**src/rtl/cc_poscomparator_pkg.sv**
```systemverilog
// Shared types and constants for the frame-based collision scanner.
// Holds the scan FSM encoding, compare-mode constants and a clog2 helper.
package cc_poscomparator_pkg;

  typedef enum logic [1:0] {
    ST_IDLE   = 2'd0,
    ST_SCAN   = 2'd1,
    ST_UPDATE = 2'd2,
    ST_DONE   = 2'd3
  } state_e;

  localparam logic MODE_EQ  = 1'b0;
  localparam logic MODE_OVL = 1'b1;

  function automatic int clog2(input int value);
    int result;
    int rem;
    result = 0;
    rem    = value - 1;
    while (rem > 0) begin
      result = result + 1;
      rem    = rem >>> 1;
    end
    return result;
  endfunction

endpackage

```
**src/rtl/cc_poscomparator_lane.sv**
```systemverilog
// One player lane: snapshot of position/mode, row compare, hit accumulator,
// and the lives/game-over bookkeeping committed at the end of each frame.
module cc_poscomparator_lane
  import cc_poscomparator_pkg::*;
#(
  parameter int DATAWIDTH = 8,
  parameter int ROWS      = 8,
  parameter int ROWW      = 3,
  parameter int LIVES     = 3,
  parameter int LIFEW     = 2
) (
  input  logic                 clk,
  input  logic                 rst_n,
  input  logic                 snap_i,
  input  logic                 scan_i,
  input  logic                 update_i,
  input  logic                 clear_i,
  input  logic                 mode_i,
  input  logic [DATAWIDTH-1:0] poscol_i,
  input  logic [ROWW-1:0]      posrow_i,
  input  logic [ROWW-1:0]      rowaddr_i,
  input  logic [DATAWIDTH-1:0] rowdata_i,
  output logic                 hit_o,
  output logic [LIFEW-1:0]     lives_o,
  output logic                 gameover_o
);

  localparam logic [ROWW:0]      ROWS_EXT   = (ROWW+1)'(ROWS);
  localparam logic [LIFEW-1:0]   LIVES_INIT = LIFEW'(LIVES);
  localparam logic [LIFEW-1:0]   LIFE_ONE   = LIFEW'(1);
  localparam logic [LIFEW-1:0]   LIFE_ZERO  = LIFEW'(0);
  localparam logic [DATAWIDTH-1:0] COL_ZERO = DATAWIDTH'(0);

  logic [DATAWIDTH-1:0] poscol_q, poscol_d;
  logic [ROWW-1:0]      posrow_q, posrow_d;
  logic                 mode_q, mode_d;
  logic                 acc_q, acc_d;
  logic                 hit_q, hit_d;
  logic [LIFEW-1:0]     lives_q, lives_d;
  logic                 gameover_q, gameover_d;

  logic                 col_ok_s;
  logic                 match_s;
  logic [LIFEW-1:0]     lives_dec_s;

  // Compare against the snapshot; an all-zero mask or off-field row never matches.
  always_comb begin
    col_ok_s = 1'b0;
    if (mode_q == MODE_OVL) begin
      col_ok_s = ((rowdata_i & poscol_q) != COL_ZERO);
    end else begin
      col_ok_s = (rowdata_i == poscol_q);
    end
    match_s = scan_i && (poscol_q != COL_ZERO) && ({1'b0, posrow_q} < ROWS_EXT)
              && (rowaddr_i == posrow_q) && col_ok_s;
  end

  always_comb begin
    poscol_d   = poscol_q;
    posrow_d   = posrow_q;
    mode_d     = mode_q;
    acc_d      = acc_q;
    hit_d      = hit_q;
    lives_d    = lives_q;
    gameover_d = gameover_q;

    if (snap_i) begin
      poscol_d = poscol_i;
      posrow_d = posrow_i;
      mode_d   = mode_i;
      acc_d    = 1'b0;
    end else if (match_s) begin
      acc_d = 1'b1;
    end else begin
      acc_d = acc_q;
    end

    if (update_i && acc_q && (lives_q != LIFE_ZERO)) begin
      lives_dec_s = lives_q - LIFE_ONE;
    end else begin
      lives_dec_s = lives_q;
    end

    if (update_i) begin
      hit_d = acc_q;
    end else begin
      hit_d = hit_q;
    end

    // Clear takes priority over the end-of-frame lives update.
    if (clear_i) begin
      lives_d    = LIVES_INIT;
      gameover_d = 1'b0;
    end else if (update_i) begin
      lives_d    = lives_dec_s;
      gameover_d = (lives_dec_s == LIFE_ZERO);
    end else begin
      lives_d    = lives_q;
      gameover_d = gameover_q;
    end
  end

  always_ff @(posedge clk) begin
    if (!rst_n) begin
      poscol_q   <= COL_ZERO;
      posrow_q   <= {ROWW{1'b0}};
      mode_q     <= MODE_EQ;
      acc_q      <= 1'b0;
      hit_q      <= 1'b0;
      lives_q    <= LIVES_INIT;
      gameover_q <= 1'b0;
    end else begin
      poscol_q   <= poscol_d;
      posrow_q   <= posrow_d;
      mode_q     <= mode_d;
      acc_q      <= acc_d;
      hit_q      <= hit_d;
      lives_q    <= lives_d;
      gameover_q <= gameover_d;
    end
  end

  assign hit_o      = hit_q;
  assign lives_o    = lives_q;
  assign gameover_o = gameover_q;

endmodule

```
**src/rtl/cc_poscomparator_scan.sv**
```systemverilog
// Frame scanner top: walks every field row once per start request, feeds the
// row word to all player lanes and packs their results onto the output buses.
module cc_poscomparator_scan
  import cc_poscomparator_pkg::*;
#(
  parameter int DATAWIDTH = 8,
  parameter int ROWS      = 8,
  parameter int PLAYERS   = 2,
  parameter int LIVES     = 3,
  parameter int ROWW      = (clog2(ROWS) < 1) ? 1 : clog2(ROWS),
  parameter int LIFEW     = clog2(LIVES + 1)
) (
  input  logic                         CC_POSCOMPARATOR_SCAN_CLOCK_50,
  input  logic                         CC_POSCOMPARATOR_SCAN_RESET_InLow,
  input  logic                         CC_POSCOMPARATOR_SCAN_start_In,
  input  logic                         CC_POSCOMPARATOR_SCAN_clear_In,
  input  logic                         CC_POSCOMPARATOR_SCAN_mode_In,
  input  logic [PLAYERS*DATAWIDTH-1:0] CC_POSCOMPARATOR_SCAN_poscol_InBUS,
  input  logic [PLAYERS*ROWW-1:0]      CC_POSCOMPARATOR_SCAN_posrow_InBUS,
  output logic [ROWW-1:0]              CC_POSCOMPARATOR_SCAN_rowaddr_OutBUS,
  input  logic [DATAWIDTH-1:0]         CC_POSCOMPARATOR_SCAN_rowdata_InBUS,
  output logic                         CC_POSCOMPARATOR_SCAN_busy_Out,
  output logic                         CC_POSCOMPARATOR_SCAN_done_Out,
  output logic [PLAYERS-1:0]           CC_POSCOMPARATOR_SCAN_hit_OutBUS,
  output logic [PLAYERS*LIFEW-1:0]     CC_POSCOMPARATOR_SCAN_lives_OutBUS,
  output logic [PLAYERS-1:0]           CC_POSCOMPARATOR_SCAN_gameover_OutBUS
);

  localparam logic [ROWW-1:0] LAST_ROW = ROWW'(ROWS - 1);
  localparam logic [ROWW-1:0] ROW_ZERO = ROWW'(0);
  localparam logic [ROWW-1:0] ROW_ONE  = ROWW'(1);

  logic clk;
  logic rst_n;

  state_e          state_q, state_d;
  logic [ROWW-1:0] rowaddr_q, rowaddr_d;
  logic            busy_q, busy_d;
  logic            done_q, done_d;

  logic snap_s;
  logic scan_s;
  logic update_s;

  assign clk   = CC_POSCOMPARATOR_SCAN_CLOCK_50;
  assign rst_n = CC_POSCOMPARATOR_SCAN_RESET_InLow;

  always_comb begin
    state_d   = state_q;
    rowaddr_d = ROW_ZERO;
    case (state_q)
      ST_IDLE: begin
        if (CC_POSCOMPARATOR_SCAN_start_In) begin
          state_d = ST_SCAN;
        end else begin
          state_d = ST_IDLE;
        end
      end
      ST_SCAN: begin
        if (rowaddr_q == LAST_ROW) begin
          state_d = ST_UPDATE;
        end else begin
          state_d   = ST_SCAN;
          rowaddr_d = rowaddr_q + ROW_ONE;
        end
      end
      ST_UPDATE: state_d = ST_DONE;
      ST_DONE:   state_d = ST_IDLE;
      default:   state_d = ST_IDLE;
    endcase
    // Status flags are registered from the next state so they line up with it.
    busy_d = (state_d != ST_IDLE);
    done_d = (state_d == ST_DONE);
  end

  always_ff @(posedge clk) begin
    if (!rst_n) begin
      state_q   <= ST_IDLE;
      rowaddr_q <= ROW_ZERO;
      busy_q    <= 1'b0;
      done_q    <= 1'b0;
    end else begin
      state_q   <= state_d;
      rowaddr_q <= rowaddr_d;
      busy_q    <= busy_d;
      done_q    <= done_d;
    end
  end

  assign snap_s   = (state_q == ST_IDLE) && CC_POSCOMPARATOR_SCAN_start_In;
  assign scan_s   = (state_q == ST_SCAN);
  assign update_s = (state_q == ST_UPDATE);

  genvar gi;
  generate
    for (gi = 0; gi < PLAYERS; gi++) begin : g_lane
      cc_poscomparator_lane #(
        .DATAWIDTH (DATAWIDTH),
        .ROWS      (ROWS),
        .ROWW      (ROWW),
        .LIVES     (LIVES),
        .LIFEW     (LIFEW)
      ) u_lane (
        .clk        (clk),
        .rst_n      (rst_n),
        .snap_i     (snap_s),
        .scan_i     (scan_s),
        .update_i   (update_s),
        .clear_i    (CC_POSCOMPARATOR_SCAN_clear_In),
        .mode_i     (CC_POSCOMPARATOR_SCAN_mode_In),
        .poscol_i   (CC_POSCOMPARATOR_SCAN_poscol_InBUS[gi*DATAWIDTH +: DATAWIDTH]),
        .posrow_i   (CC_POSCOMPARATOR_SCAN_posrow_InBUS[gi*ROWW +: ROWW]),
        .rowaddr_i  (rowaddr_q),
        .rowdata_i  (CC_POSCOMPARATOR_SCAN_rowdata_InBUS),
        .hit_o      (CC_POSCOMPARATOR_SCAN_hit_OutBUS[gi]),
        .lives_o    (CC_POSCOMPARATOR_SCAN_lives_OutBUS[gi*LIFEW +: LIFEW]),
        .gameover_o (CC_POSCOMPARATOR_SCAN_gameover_OutBUS[gi])
      );
    end
  endgenerate

  assign CC_POSCOMPARATOR_SCAN_rowaddr_OutBUS = rowaddr_q;
  assign CC_POSCOMPARATOR_SCAN_busy_Out       = busy_q;
  assign CC_POSCOMPARATOR_SCAN_done_Out       = done_q;

endmodule

```
**config.mk**
```make
export PLATFORM = asap7
export DESIGN_NAME = cc_poscomparator_scan
export DESIGN_NICKNAME = d
export VERILOG_FILES = /design/src/rtl/cc_poscomparator_pkg.sv /design/src/rtl/cc_poscomparator_lane.sv /design/src/rtl/cc_poscomparator_scan.sv
export SDC_FILE = /design/constraint.sdc
export NUM_CORES = 1
export LEC_CHECK = 0
export ABC_CLOCK_PERIOD_IN_PS = 270
export BUFFER_PORTS_ARGS = -buffer_cell BUFx2_ASAP7_75t_R
export CAP_MARGIN = 30
export CELL_PAD_IN_SITES_DETAIL_PLACEMENT = 0
export CELL_PAD_IN_SITES_GLOBAL_PLACEMENT = 1
export CORE_AREA = 1 1 12.5 12.7
export CORNER = TC
export CTS_CLUSTER_DIAMETER = 25
export CTS_CLUSTER_SIZE = 14
export DETAILED_ROUTE_END_ITERATION = 6
export DIE_AREA = 0 0 13.5 13.7
export PLACE_DENSITY = 0.51
export SLEW_MARGIN = 10
export SYNTH_ARGS = -nofsm -noshare
export SYNTH_HDL_FRONTEND = slang
export SYNTH_SLANG_ARGS = --single-unit
```
**constraint.sdc**
```tcl
# times in ps, capacitances in fF
create_clock -name CC_POSCOMPARATOR_SCAN_CLOCK_50 -period 270 [get_ports CC_POSCOMPARATOR_SCAN_CLOCK_50]
set_input_delay 27 -clock CC_POSCOMPARATOR_SCAN_CLOCK_50 [delete_from_list [all_inputs] [get_ports CC_POSCOMPARATOR_SCAN_CLOCK_50]]
set_output_delay 27 -clock CC_POSCOMPARATOR_SCAN_CLOCK_50 [all_outputs]
set_load 10 [all_outputs]
```
* After elaboration in Yosys (flattened, before gate mapping)
Cells that the tools add are included.
Cells by class: add/subtract/negate cells 3, equality and inequality tests 9, mux-type cells 7, bitwise gates (word level) 4, reduce and logical (&&, ||, !) cells 24
Operators with widths (count):
- $reduce_bool 8->1 | 4
- $and 8x8->8 | 2
- $eq 8x8->1 | 2
- $logic_and 1x1->1 | 11
- $pmux 2 s4 | 1
- $eq 2x2->1 const B | 3
- $eq 3x3->1 | 2
- $logic_not 2->1 | 3
- $mux 2 | 3
- $reduce_bool 2->1 | 3
- $reduce_or 2->1 | 2
- $sub 2x1->2 const B | 2
- $add 3x1->3 const B | 1
- $eq 3x3->1 const B | 1
- $mux 1 | 3
- $reduce_or 3->1 | 1
- $eq 2x1->1 const B | 1
- $not 1->1 | 2
Storage, ports and cells: bits in registers 40, output and inout port bits 13, word-level logic and storage cells 64

* Longest topological paths before layout
Gate-level depths: netlist of the first run.
depth after elaboration 5, depth in mapped cells 5

* Cells and area by module
From an unflattened synthesis of the first run, not the netlist that was laid out.
Second synthesis, totals: cell total of the unflattened synthesis 226, area total of the unflattened synthesis 29.918 um^2
By module, submodules not included:
- cc_poscomparator_lane | times used 2, cells an instance 98, area an instance 12.903 um^2
- cc_poscomparator_scan | times used 1, cells an instance 30, area an instance 4.112 um^2

* Worst setup path before layout of the first run
Ideal clock, no wire load.
kind register to register, start point register g_lane[0].u_lane.poscol_q[5], end point register g_lane[0].u_lane.acc_q, setup time 20.5 ps, data arrival time 203.0 ps, required time 249.5 ps, setup slack 46.6 ps, cell stages (with the launch flop) 6, path buffers 0, period minus slack after synthesis 223.4 ps, cell sequence DFFHQNx1 > XOR2x1 > AND4x1 > AND5x2 > OR3x1 > AND4x2
On the way: word-level cells in the longest chain between the ends 4, elaborated cells on any way between the ends 8, those cells by class 1 x eq/ne; 1 x mux; 1 x bitwise; 5 x reduce/logical
RTL lines:
- start: declaration | line cc_poscomparator_lane.sv:34 | logic [DATAWIDTH-1:0] poscol_q, poscol_d;
- start signal: assignment | line cc_poscomparator_lane.sv:113 | poscol_q <= poscol_d;
- $and 8x8->8 / $reduce_bool 8->1 (equally long branches) | line cc_poscomparator_lane.sv:50, cc_poscomparator_lane.sv:54
- $reduce_bool 8->1 / $logic_and 1x1->1 (equally long branches) | line cc_poscomparator_lane.sv:50, cc_poscomparator_lane.sv:54
- $mux 1 / $logic_and 1x1->1 (equally long branches) | line cc_poscomparator_lane.sv:49, cc_poscomparator_lane.sv:55
- $logic_and 1x1->1 * | line cc_poscomparator_lane.sv:55 | && (rowaddr_i == posrow_q) && col_ok_s;
- end signal: assignment | line cc_poscomparator_lane.sv:108 | acc_q <= 1'b0;
- end signal: assignment | line cc_poscomparator_lane.sv:116 | acc_q <= acc_d;
- end: declaration | line cc_poscomparator_lane.sv:37 | logic acc_q, acc_d;
Mark *: on every way between the ends. The rest lies on a longest branch, timed or not. A chain may end at the register's enable or synchronous reset.

* Worst setup path in the final report of the first run
start point register state_q[0], end point register g_lane[0].u_lane.poscol_q[2]
On the way: word-level cells in the longest chain between the ends 2
RTL lines:
- start: declaration | line cc_poscomparator_scan.sv:36 | state_e state_q, state_d;
- start signal: assignment | line cc_poscomparator_scan.sv:83 | state_q <= state_d;
- $logic_not 2->1 | line cc_poscomparator_scan.sv:90 | assign snap_s = (state_q == ST_IDLE) && CC_POSCOMPARATOR_SCAN_start_In;
- $logic_and 1x1->1 | line cc_poscomparator_scan.sv:90
Every way passes these cells.

==> flow_metrics.tcl, run 1 <==
set metrics [dict create \
    status "finished, final reports clean" \
    die_height_um 13.7 \
    netlist_area_um2 29.9 \
    synth_seq_cells 40 \
    io_buffer_count 47 \
    drt_first_iter_violations 64 \
    cpPeakStageDelay_ps 88 \
    ctsRootBufferMaster "BUFx4" \
    ir_drop_uv 2380 \
    clk_pin_slew_ps 26 \
    max_clock_freq_mhz 4330 \
    critPathMaxFanout 48 \
    finalHoldViolCount 0 \
    setup_viol 0 \
    synth.distinct_cells 27 \
    drv_cap 0 \
    rsz0062_at_grt "false" \
    power-per-cell-area_mw_per_mm2 11300 \
    wl_per_cell_um 1.61 \
    drive_above_1_share_pct 45.9 \
    min_period_ps 231 \
    vias 2061 \
    antenna_cells 0 \
    rows 43 \
    regArea_um2 11.7 \
    worst-setup-path-type "flop to flop" \
    layout.nets 326 \
    grt-ovfl-total 0 \
    place_congestion 0.511 \
    dp_hpwl_um 469 \
    fp.dieW_um 13.5 \
    slowest_stage "DFFHQNx1" \
    hp-class "input pin to flop" \
    avgSynthCellArea_um2 0.133 \
    finalSetupTns_ps 0 \
    via_per_inst 5.45 \
    ctsResizeCount 0 \
    slew_headroom_pct 71.7 \
    die_area_um2 185 \
    yosysSeqAreaShare_pct 39.1 \
    cp_data_arrival_time_ps 284 \
    finalWirelength_um 609 \
    end_kind "flop" \
    syn_nets 260 \
    grt_usage_pct 4.25 \
    cts.path.max_buffers 2 \
    required_ps 323 \
    grt_max_degree 49 \
    drv_slew 0 \
    clk_latency_ps 57 \
    firstDrtPassIters 2 \
    worst_setup_path_start_kind "flop" \
    synthCells 225 \
    r2r_slack_ps 39 \
    clock_skew_ps 2.74 \
    htreeDepth 2 \
    numCtsBuffers 5 \
    yosys_warnings 1 \
    multi_input_area_um2 15.5 \
    cts_sinks 40 \
    grt_pass1_vias 2094 \
    coreArea_um2 133 \
    grt_pass1_wl_um 988 \
    timing_worst_slew_pin_value_ps 90.6 \
    start_util_pct 22.5 \
    drc 0 \
    area_growth_pct 27.0 \
    period_share_pct 85.5 \
    ant_nets 0 \
    boundaryPins 48 \
    leakagePower_nw 31.0 \
    postLayoutCoreUtil_pct 28.5 \
    cts_tree "built" \
    fillers 634 \
    crit_chain "NAND3x2 -> BUFx6f -> NAND2x1 -> OA211x2" \
    cts_setup_buffers 0 \
]
state kept, by name, summed over array words and instances, names as in the netlist:
register,count
state_q,2
g_lane.u_lane.mode_q,1
g_lane.u_lane.hit_o,2
g_lane.u_lane.poscol_q,16
g_lane.u_lane.gameover_o,2
CC_POSCOMPARATOR_SCAN_done_Out,1
g_lane.u_lane.acc_q,2
g_lane.u_lane.lives_o,4
CC_POSCOMPARATOR_SCAN_rowaddr_OutBUS,3
g_lane.u_lane.posrow_q,6
CC_POSCOMPARATOR_SCAN_busy_Out,1
final cells by class:
type                            count  share of cell area, %
Clock inverter                      1                  0.192
Inverter                           38                   4.42
Clock buffer                        7                   3.04
Multi-Input combinational cell    134                   40.9
Timing Repair Buffer               72                   14.1
Sequential cell                    40                   30.8
Tap cell                           86                   6.62
cells in the final DEF (no fill, tap or decap), drive strengths merged:
cell	n
NAND2	30
AO22	4
AND2	6
NOR2	1
AND5	3
NAND3	1
INV	39
OR3	2
DFFHQN	40
BUF	79
OR4	6
OA21	1
XOR2	9
OR2	1
AND3	5
AO21	13
XNOR2	14
OA211	28
AO222	2
AND4	8
synth_stat cells:
cell type,instances,share of area (%)
AO22x1,4,1.8
XNOR2x2,6,3.2
OR4x1,6,2.1
INVx1,37,5.4
OR2x2,1,0.29
OR3x1,2,0.59
NAND3x2,1,0.98
OA211x2,28,11
AND4x2,1,0.39
XOR2x2,5,2.7
DFFHQNx1,40,39
BUFx3,2,0.59
XOR2x1,4,2.3
AND2x2,6,1.8
NAND2x1,30,8.8
INVx2,1,0.20
AND4x1,7,2.4
AO222x2,2,1.2
AO21x1,13,3.8
NOR2x2,1,0.49
AND5x1,2,0.78
OA21x2,1,0.34
BUFx2,10,2.4
XNOR2x1,8,4.7
AND5x2,1,0.98
AND3x1,5,1.5
BUFx4f,1,0.39
worst max-delay path, delay by kind of cell, from the launching register on:
family	cells	cell delay [ps]
flops	1	88
simple gates	2	46
buf+inv	1	43
compound gates	1	38
routing by layer:
layer  vias to the layer above  global-route usage (%)  routed length (um)
M3                          81                    7.85                 275
M5                           0                    1.96                  32
M7                           -                       0                   0
M4                          32                    1.44                  33
M1                         869                       -                   -
M2                        1079                    9.68                 268
M6                           0                       0                   0
metrics by stage:
step,hold WS [ps],std cells,power (mW),cell area (um^2),setup slack [ps]
2_1_floorplan,34.8,225,0.265,29.9,46.6
3_3_place_gp,62.7,347,0.282,35.0,39.9
3_5_place_dp,62.8,347,0.283,35.0,37.0
4_1_cts,5.47,378,0.435,37.9,38.7
5_1_grt,5.26,378,0.443,37.9,30.9
6_report,6.15,378,0.430,37.9,39.2
path summary, 6_finish.rpt:
| kind | start | endpoint | depth (start not counted) |
|---|---|---|---|
| max | state_q[0] | g_lane[0].u_lane.poscol_q[2] | 4 |
| min | CC_POSCOMPARATOR_SCAN_RESET_InLow | g_lane[1].u_lane.acc_q | 2 |
| max reg2reg | state_q[0] | g_lane[0].u_lane.poscol_q[2] | 4 |
| min reg2reg | g_lane[1].u_lane.lives_o[1] | g_lane[1].u_lane.lives_o[1] | 2 |
what timing repair did:
| item | 4_1_cts | 5_1_grt |
|---|---|---|
| setup endpoints to repair | 0 | 0 |
| hold buffers | 23 | 0 |
| endpoints found under the hold margin | 23 | 0 |
cells by family (layout without fill, tap and decap cells):
group	after synthesis	count (layout)	synth area share, %
and+or+nand+nor	63	63	20.9
buffers and inverters	51	118	9.03
AOI/OAI and AO/OA	48	48	18.0
DFF	40	40	39.1
xor gates and xnor gates	23	23	12.9
power breakdown:
part / leakage (nW) / total [mW] / internal [mW] / switching, mW
Sequential: 8.92 / 0.200 / 0.186 / 0.0139
Combinational: 20.4 / 0.0799 / 0.0470 / 0.0329
Clock: 1.70 / 0.150 / 0.0873 / 0.0628
Power figures use the tool's default switching activity.
==> run 2: changes to the inputs <==
--- a/config.mk
+++ b/config.mk
@@ -10,14 +10,16 @@
 export CAP_MARGIN = 30
 export CELL_PAD_IN_SITES_DETAIL_PLACEMENT = 0
 export CELL_PAD_IN_SITES_GLOBAL_PLACEMENT = 1
-export CORE_AREA = 1 1 12.5 12.7
+export CORE_AREA = 1 1 12.6 12.8
 export CORNER = TC
 export CTS_CLUSTER_DIAMETER = 25
 export CTS_CLUSTER_SIZE = 14
 export DETAILED_ROUTE_END_ITERATION = 6
-export DIE_AREA = 0 0 13.5 13.7
+export DIE_AREA = 0 0 13.6 13.8
 export PLACE_DENSITY = 0.51
 export SLEW_MARGIN = 10
 export SYNTH_ARGS = -nofsm -noshare
 export SYNTH_HDL_FRONTEND = slang
+export SYNTH_HIERARCHICAL = 1
+export SYNTH_MINIMUM_KEEP_SIZE = 0
 export SYNTH_SLANG_ARGS = --single-unit
==> run 2 against run 1 <==
Net effect:
- utilization shrank 0.34 points
- power shrank 6.9%
- worst hold slack lost 3.3 ps
- sequential power grew 3%
- clock skew grew 0.079 ps
- non-clock buffer count shrank 2
- area after synthesis grew 0.19%
- clock power shrank 32%
- sequential cell count grew 1
- synthesized cell count grew 0.44%
- fmax shrank 4.2%
- critical path type unchanged
- largest cell class unchanged
==> flow_metrics.tcl, run 2 <==
set metrics [dict create \
    avgSynthCellArea_um2 0.132 \
    dp_hpwl_um 504 \
    die_height_um 13.8 \
    setup_viol 0 \
    cts.path.max_buffers 2 \
    fillers 654 \
    htreeDepth 2 \
    worst_setup_path_start_kind "flop" \
    cts_tree "built" \
    regMostFlops "g_lane.u_lane/poscol_q" \
    ir_drop_uv 1970 \
    rsz0062_at_grt "false" \
    synthArstFlopShare_pct 0 \
    antenna_cells 0 \
    yosys_warnings 34 \
    cp_data_arrival_time_ps 295 \
    drv_cap 0 \
    final_cell_mix "70 x BUFx2, 41 x DFFHQNx1, 35 x INVx1" \
    fp.dieW_um 13.6 \
    clk_pin_slew_ps 24 \
    synth_top_cell_by_area "DFFHQNx1" \
    ctsRootBufferMaster "BUFx4" \
    slowest_stage "DFFHQNx1" \
    firstDrtPassIters 3 \
    synth_seq_cells 41 \
    yosysSeqAreaShare_pct 40.0 \
    finalWirelength_um 652 \
    drc 0 \
    critical-path-top-delay-family "compound AO/OA/AOI/OAI gates" \
    place_congestion 0.535 \
    min_period_ps 241 \
    timing_worst_slew_pin_value_ps 111 \
    finalSetupTns_ps 0 \
    cts_setup_buffers 0 \
    cpPeakStageDelay_ps 70 \
    largest_reg_flops 16 \
    area_growth_pct 26.4 \
    netlist_area_um2 29.9 \
    cts_sinks 41 \
    synth.area.top_cells "DFFHQNx1 40%, OA211x2 12%, NAND2x1 8.8%" \
    end_kind "flop" \
    worst-setup-path-type "flop to flop" \
    synthTopCellsByCount "41 x DFFHQNx1, 35 x INVx1, 30 x NAND2x1, 30 x OA211x2, 15 x XOR2x2" \
    clock_skew_ps 2.82 \
    path_buf_inv 1 \
    crit_chain "AND3x1 -> INVx2 -> OA211x2 -> OA21x2" \
    vias 2122 \
    grt_usage_pct 4.40 \
    period_share_pct 89.2 \
    start_util_pct 22.3 \
    numCtsBuffers 5 \
    power-per-cell-area_mw_per_mm2 10600 \
    die_area_um2 188 \
    post-synth-top-count-cell "DFFHQNx1" \
    status "finished, final reports clean" \
    drt_first_iter_violations 43 \
    required_ps 324 \
    wl_per_cell_um 1.70 \
    drv_slew 0 \
    grt_max_degree 35 \
    via_per_inst 5.54 \
    syn_nets 261 \
    critPathMaxFanout 25 \
    synthCells 226 \
    placed_area_um2 35.5 \
    rows 43 \
    hp-class "input pin to flop" \
    synth.distinct_cells 24 \
    grt_pass1_vias 2175 \
    final_common_cell "BUFx2" \
    synth_top_area_share_pct 40.0 \
    finalHoldViolCount 0 \
    boundaryPins 48 \
    grt-ovfl-total 0 \
    layout.nets 332 \
    leakagePower_nw 31.5 \
    slew_headroom_pct 65.2 \
    clk_latency_ps 57 \
    fin_area_um2 37.8 \
    grt_pass1_wl_um 1020 \
    max_clock_freq_mhz 4150 \
    drive_above_1_share_pct 51.9 \
    coreArea_um2 134 \
    ys.flop_type "DFFHQNx1" \
    ant_nets 0 \
    io_buffer_count 47 \
]
==> run 2: cell types whose count changed after synthesis, moves of 3 or more <==
cell     previous run  this run
XOR2x1              4         8
XOR2x2              5        15
OA21x2              1        10
XNOR2x2             6         0
INVx2               1         6
AO21x1             13         7
AND4x1              7         4
XNOR2x1             8         0
BUFx2              10         6
AND3x1              5         1
==> run 2: worst paths after layout <==
check	startpoint	to	slack (ps)	cells past startpoint
min reg2reg	g_lane[1].u_lane/lives_o[1]	g_lane[1].u_lane/lives_o[1]	68	2
min	CC_POSCOMPARATOR_SCAN_mode_In	g_lane[0].u_lane/mode_q	3	2
max reg2reg	state_q[1]	g_lane[1].u_lane/acc_q	29	4
max	state_q[1]	g_lane[1].u_lane/acc_q	29	4
==> run 2: worst reg2reg max path, stage by stage, from the launching register on <==
cell	delay, ps
DFFHQNx1	70
AND3x1	40
INVx2	42
OA211x2	68
OA21x2	19
==> run 2: cell type report <==
class                           count  area, um^2  area share (%)
Multi-Input combinational cell    137        15.6            41.2
Sequential cell                    41        12.0            31.6
Timing Repair Buffer               70        5.12            13.5
Tap cell                           86        2.51            6.63
Inverter                           42        1.95            5.17
Clock buffer                        7       0.700            1.85
==> run 2: cell families (layout without fill, tap and decap cells) <==
kind of cell    Yosys count  in the layout  share of synthesized area [%]
simple gates             59             59                           18.4
flops                    41             41                           40.0
xor+xnor                 23             23                           12.7
buf+inv                  48            119                           7.99
compound gates           55             55                           20.9
==> run 2: what timing repair did <==
| action | in CTS | in global routing |
|---|---|---|
| resized for setup | 0 | 0 |
| endpoints found under the setup margin | 0 | 0 |
| hold endpoints to repair | 19 | 3 |
| hold buffers | 19 | 3 |
==> run 2: power breakdown <==
part           switching, mW  leakage [nW]  internal, mW
sequential            0.0129          9.15         0.194
clock                 0.0583         0.801        0.0441
combinational         0.0381          21.5        0.0534
==> run 2: layer usage <==
metal  wire length [um]  global-route usage, %  up-vias  share of wire [%]
M1                    -                      -      888                  -
M2                  277                   9.45     1130                 42
M3                  305                   8.52       76                 47
M4                   39                   1.88       28                6.0
M5                   29                   1.73        0                4.4
M6                    0                      0        0                  0
M7                    0                      0        -                  0
==> run 2: metrics by stage <==
stage | worst slack [ps] | utilization, % | cells | hold slack, ps | total power [mW]
2_1_floorplan | 23.2 | - | 226 | 30.1 | 0.282
3_3_place_gp | 36.9 | 26.5 | 354 | 62.7 | 0.301
3_5_place_dp | 35.6 | 26.5 | 354 | 62.7 | 0.301
4_1_cts | 32.3 | 28.0 | 380 | 0.256 | 0.403
5_1_grt | 20.4 | 28.2 | 383 | 1.20 | 0.415
6_report | 29.0 | 28.2 | 383 | 2.89 | 0.400
==> run 3: changes to the inputs <==
--- a/config.mk
+++ b/config.mk
@@ -10,13 +10,13 @@
 export CAP_MARGIN = 30
 export CELL_PAD_IN_SITES_DETAIL_PLACEMENT = 0
 export CELL_PAD_IN_SITES_GLOBAL_PLACEMENT = 1
-export CORE_AREA = 1 1 12.6 12.8
+export CORE_AREA = 1 1 9.8 10
 export CORNER = TC
 export CTS_CLUSTER_DIAMETER = 25
 export CTS_CLUSTER_SIZE = 14
 export DETAILED_ROUTE_END_ITERATION = 6
-export DIE_AREA = 0 0 13.6 13.8
-export PLACE_DENSITY = 0.51
+export DIE_AREA = 0 0 10.8 11
+export PLACE_DENSITY = 0.77
 export SLEW_MARGIN = 10
 export SYNTH_ARGS = -nofsm -noshare
 export SYNTH_HDL_FRONTEND = slang
==> run 3 against run 2 <==
Net effect:
- utilization grew 20 points
- sequential power is essentially flat
- clock power grew 19%
- via count shrank 0.19%
- sequential share of layout area grew 0.25 points
- sequential cell count is the same
- critical endpoint unchanged
==> flow_metrics.tcl, run 3 (same netlist as run 2, synthesis figures left out) <==
set metrics [dict create \
    cts_tree "built" \
    cp-startpoint "state_q[1]" \
    wl_m3_um 270 \
    largest_reg_flops 16 \
    drv_cap 0 \
    numCtsBuffers 5 \
    layout.nets 333 \
    place_ws_ps 37.4 \
    ir_drop_uv 3200 \
    grt_pass1_wl_um 915 \
    die_height_um 11 \
    via_per_inst 5.82 \
    die_area_um2 119 \
    ctsRootBufferMaster "BUFx2" \
    cp_data_arrival_time_ps 295 \
    rows 33 \
    worst-setup-path-type "flop to flop" \
    clk_latency_ps 55 \
    critical-path-top-delay-family "compound AO/OA/AOI/OAI gates" \
    area_growth_pct 25.4 \
    grt-ovfl-total 0 \
    ctsResizeCount 0 \
    firstDrtPassIters 4 \
    status "finished, final reports clean" \
    drive_above_1_share_pct 52.0 \
    busiest_layer "M3" \
    cts.path.max_buffers 2 \
    path_buf_inv 1 \
    cts_sinks 41 \
    drc 0 \
    hp-class "input pin to flop" \
    grt_max_degree 35 \
    place_congestion 0.526 \
    htreeDepth 2 \
    postLayoutCoreUtil_pct 48.1 \
    critPathMaxFanout 25 \
    wl_per_cell_um 1.48 \
    min-delay-start "CC_POSCOMPARATOR_SCAN_clear_In" \
    finalHoldViolCount 0 \
    finalWirelength_um 540 \
    boundaryPins 48 \
    slew_headroom_pct 67.2 \
    min_period_ps 242 \
    drv_slew 0 \
    slowest_stage "DFFHQNx1" \
    antenna_cells 0 \
    cpPeakStageDelay_ps 74 \
    global_route.usage.m2_pct 12.2 \
    io_buffer_count 47 \
    rsz0062_at_grt "false" \
    ant_nets 0 \
    grt_pass1_vias 2220 \
    start_util_pct 38.4 \
    wl_m4_um 42 \
    instances_no_fill 364 \
    required_ps 324 \
    reg2reg_from "state_q[1]" \
    fp.dieW_um 10.8 \
    leakagePower_nw 31.9 \
    clk_pin_slew_ps 38 \
    grt_use_m4_pct 2.77 \
    gr-usage-m3_pct 12.4 \
    final_common_cell "BUFx2" \
    worst_setup_path_start_kind "flop" \
    max_clock_freq_mhz 4140 \
    setup_viol 0 \
    finalWorstSetupSlack_ps 28.4 \
    final_cell_mix "75 x BUFx2, 41 x DFFHQNx1, 35 x INVx1" \
    crit_chain "AND3x1 -> INVx2 -> OA211x2 -> OA21x2" \
    timing_worst_slew_pin_value_ps 105 \
    dp_cells 334 \
    wl_m2_um 204 \
    grt_usage_pct 6.04 \
    end_kind "flop" \
    finalSetupTns_ps 0 \
    coreArea_um2 77.9 \
    regMostFlops "g_lane.u_lane/poscol_q" \
    clock_skew_ps 5.51 \
    vias 2118 \
    power-per-cell-area_mw_per_mm2 11100 \
    dp_hpwl_um 420 \
    period_share_pct 89.5 \
    drt_first_iter_violations 51 \
]
==> run 3: cell types whose count changed in the layout (fill, tap and decap cells not counted), sizes merged <==
cell,previous run,this run
BUF,77,78
==> run 3: cell type report <==
| cell class | count | area [um^2] |
|---|---|---|
| timing repair buffer | 71 | 5.19 |
| sequential | 41 | 12.0 |
| multi-input combinational | 137 | 15.6 |
| clock buffer | 7 | 0.919 |
| tap | 66 | 1.92 |
| fill | 423 | 40.4 |
| inverter | 42 | 1.95 |
==> run 3: path summary, 6_finish.rpt <==
check | to | slack, ps | cells past startpoint
setup / recovery | g_lane[1].u_lane/acc_q | 28 | 4
hold / removal | g_lane[0].u_lane/lives_o[1] | 4 | 4
setup reg to reg | g_lane[1].u_lane/acc_q | 28 | 4
hold reg to reg | g_lane[1].u_lane/lives_o[1] | 64 | 2
==> run 3: where the power goes <==
group | switching, mW | leakage, nW | internal [mW]
clock network | 0.0591 | 1.19 | 0.0623
registers | 0.0124 | 9.15 | 0.193
logic | 0.0377 | 21.6 | 0.0535
==> run 3: worst min-delay path, cell delays in order <==
cell	delay, ps
BUFx2	16
INVx1	6
AND2x2	20
NAND2x1	9
==> run 3: metal layers <==
metal  up-vias  share of wire, %
M5           0               4.3
M4          27               7.8
M7           -                 0
M2        1117                38
M1         893                 -
M6           0                 0
M3          81                50
==> run 3: what timing repair did <==
item	4_1_cts	5_1_grt
setup buffers	0	0
hold endpoints to repair	23	0
hold buffers	23	0
==> run 3: per-stage QoR <==
stage | total power [mW] | instance area (um^2) | hold slack, ps
floorplan | 0.282 | 29.9 | 30.1
global placement | 0.299 | 34.9 | 62.7
detailed placement | 0.300 | 34.9 | 62.7
CTS | 0.420 | 37.5 | 2.66
global route | 0.431 | 37.5 | 3.76
finish | 0.418 | 37.5 | 4.03
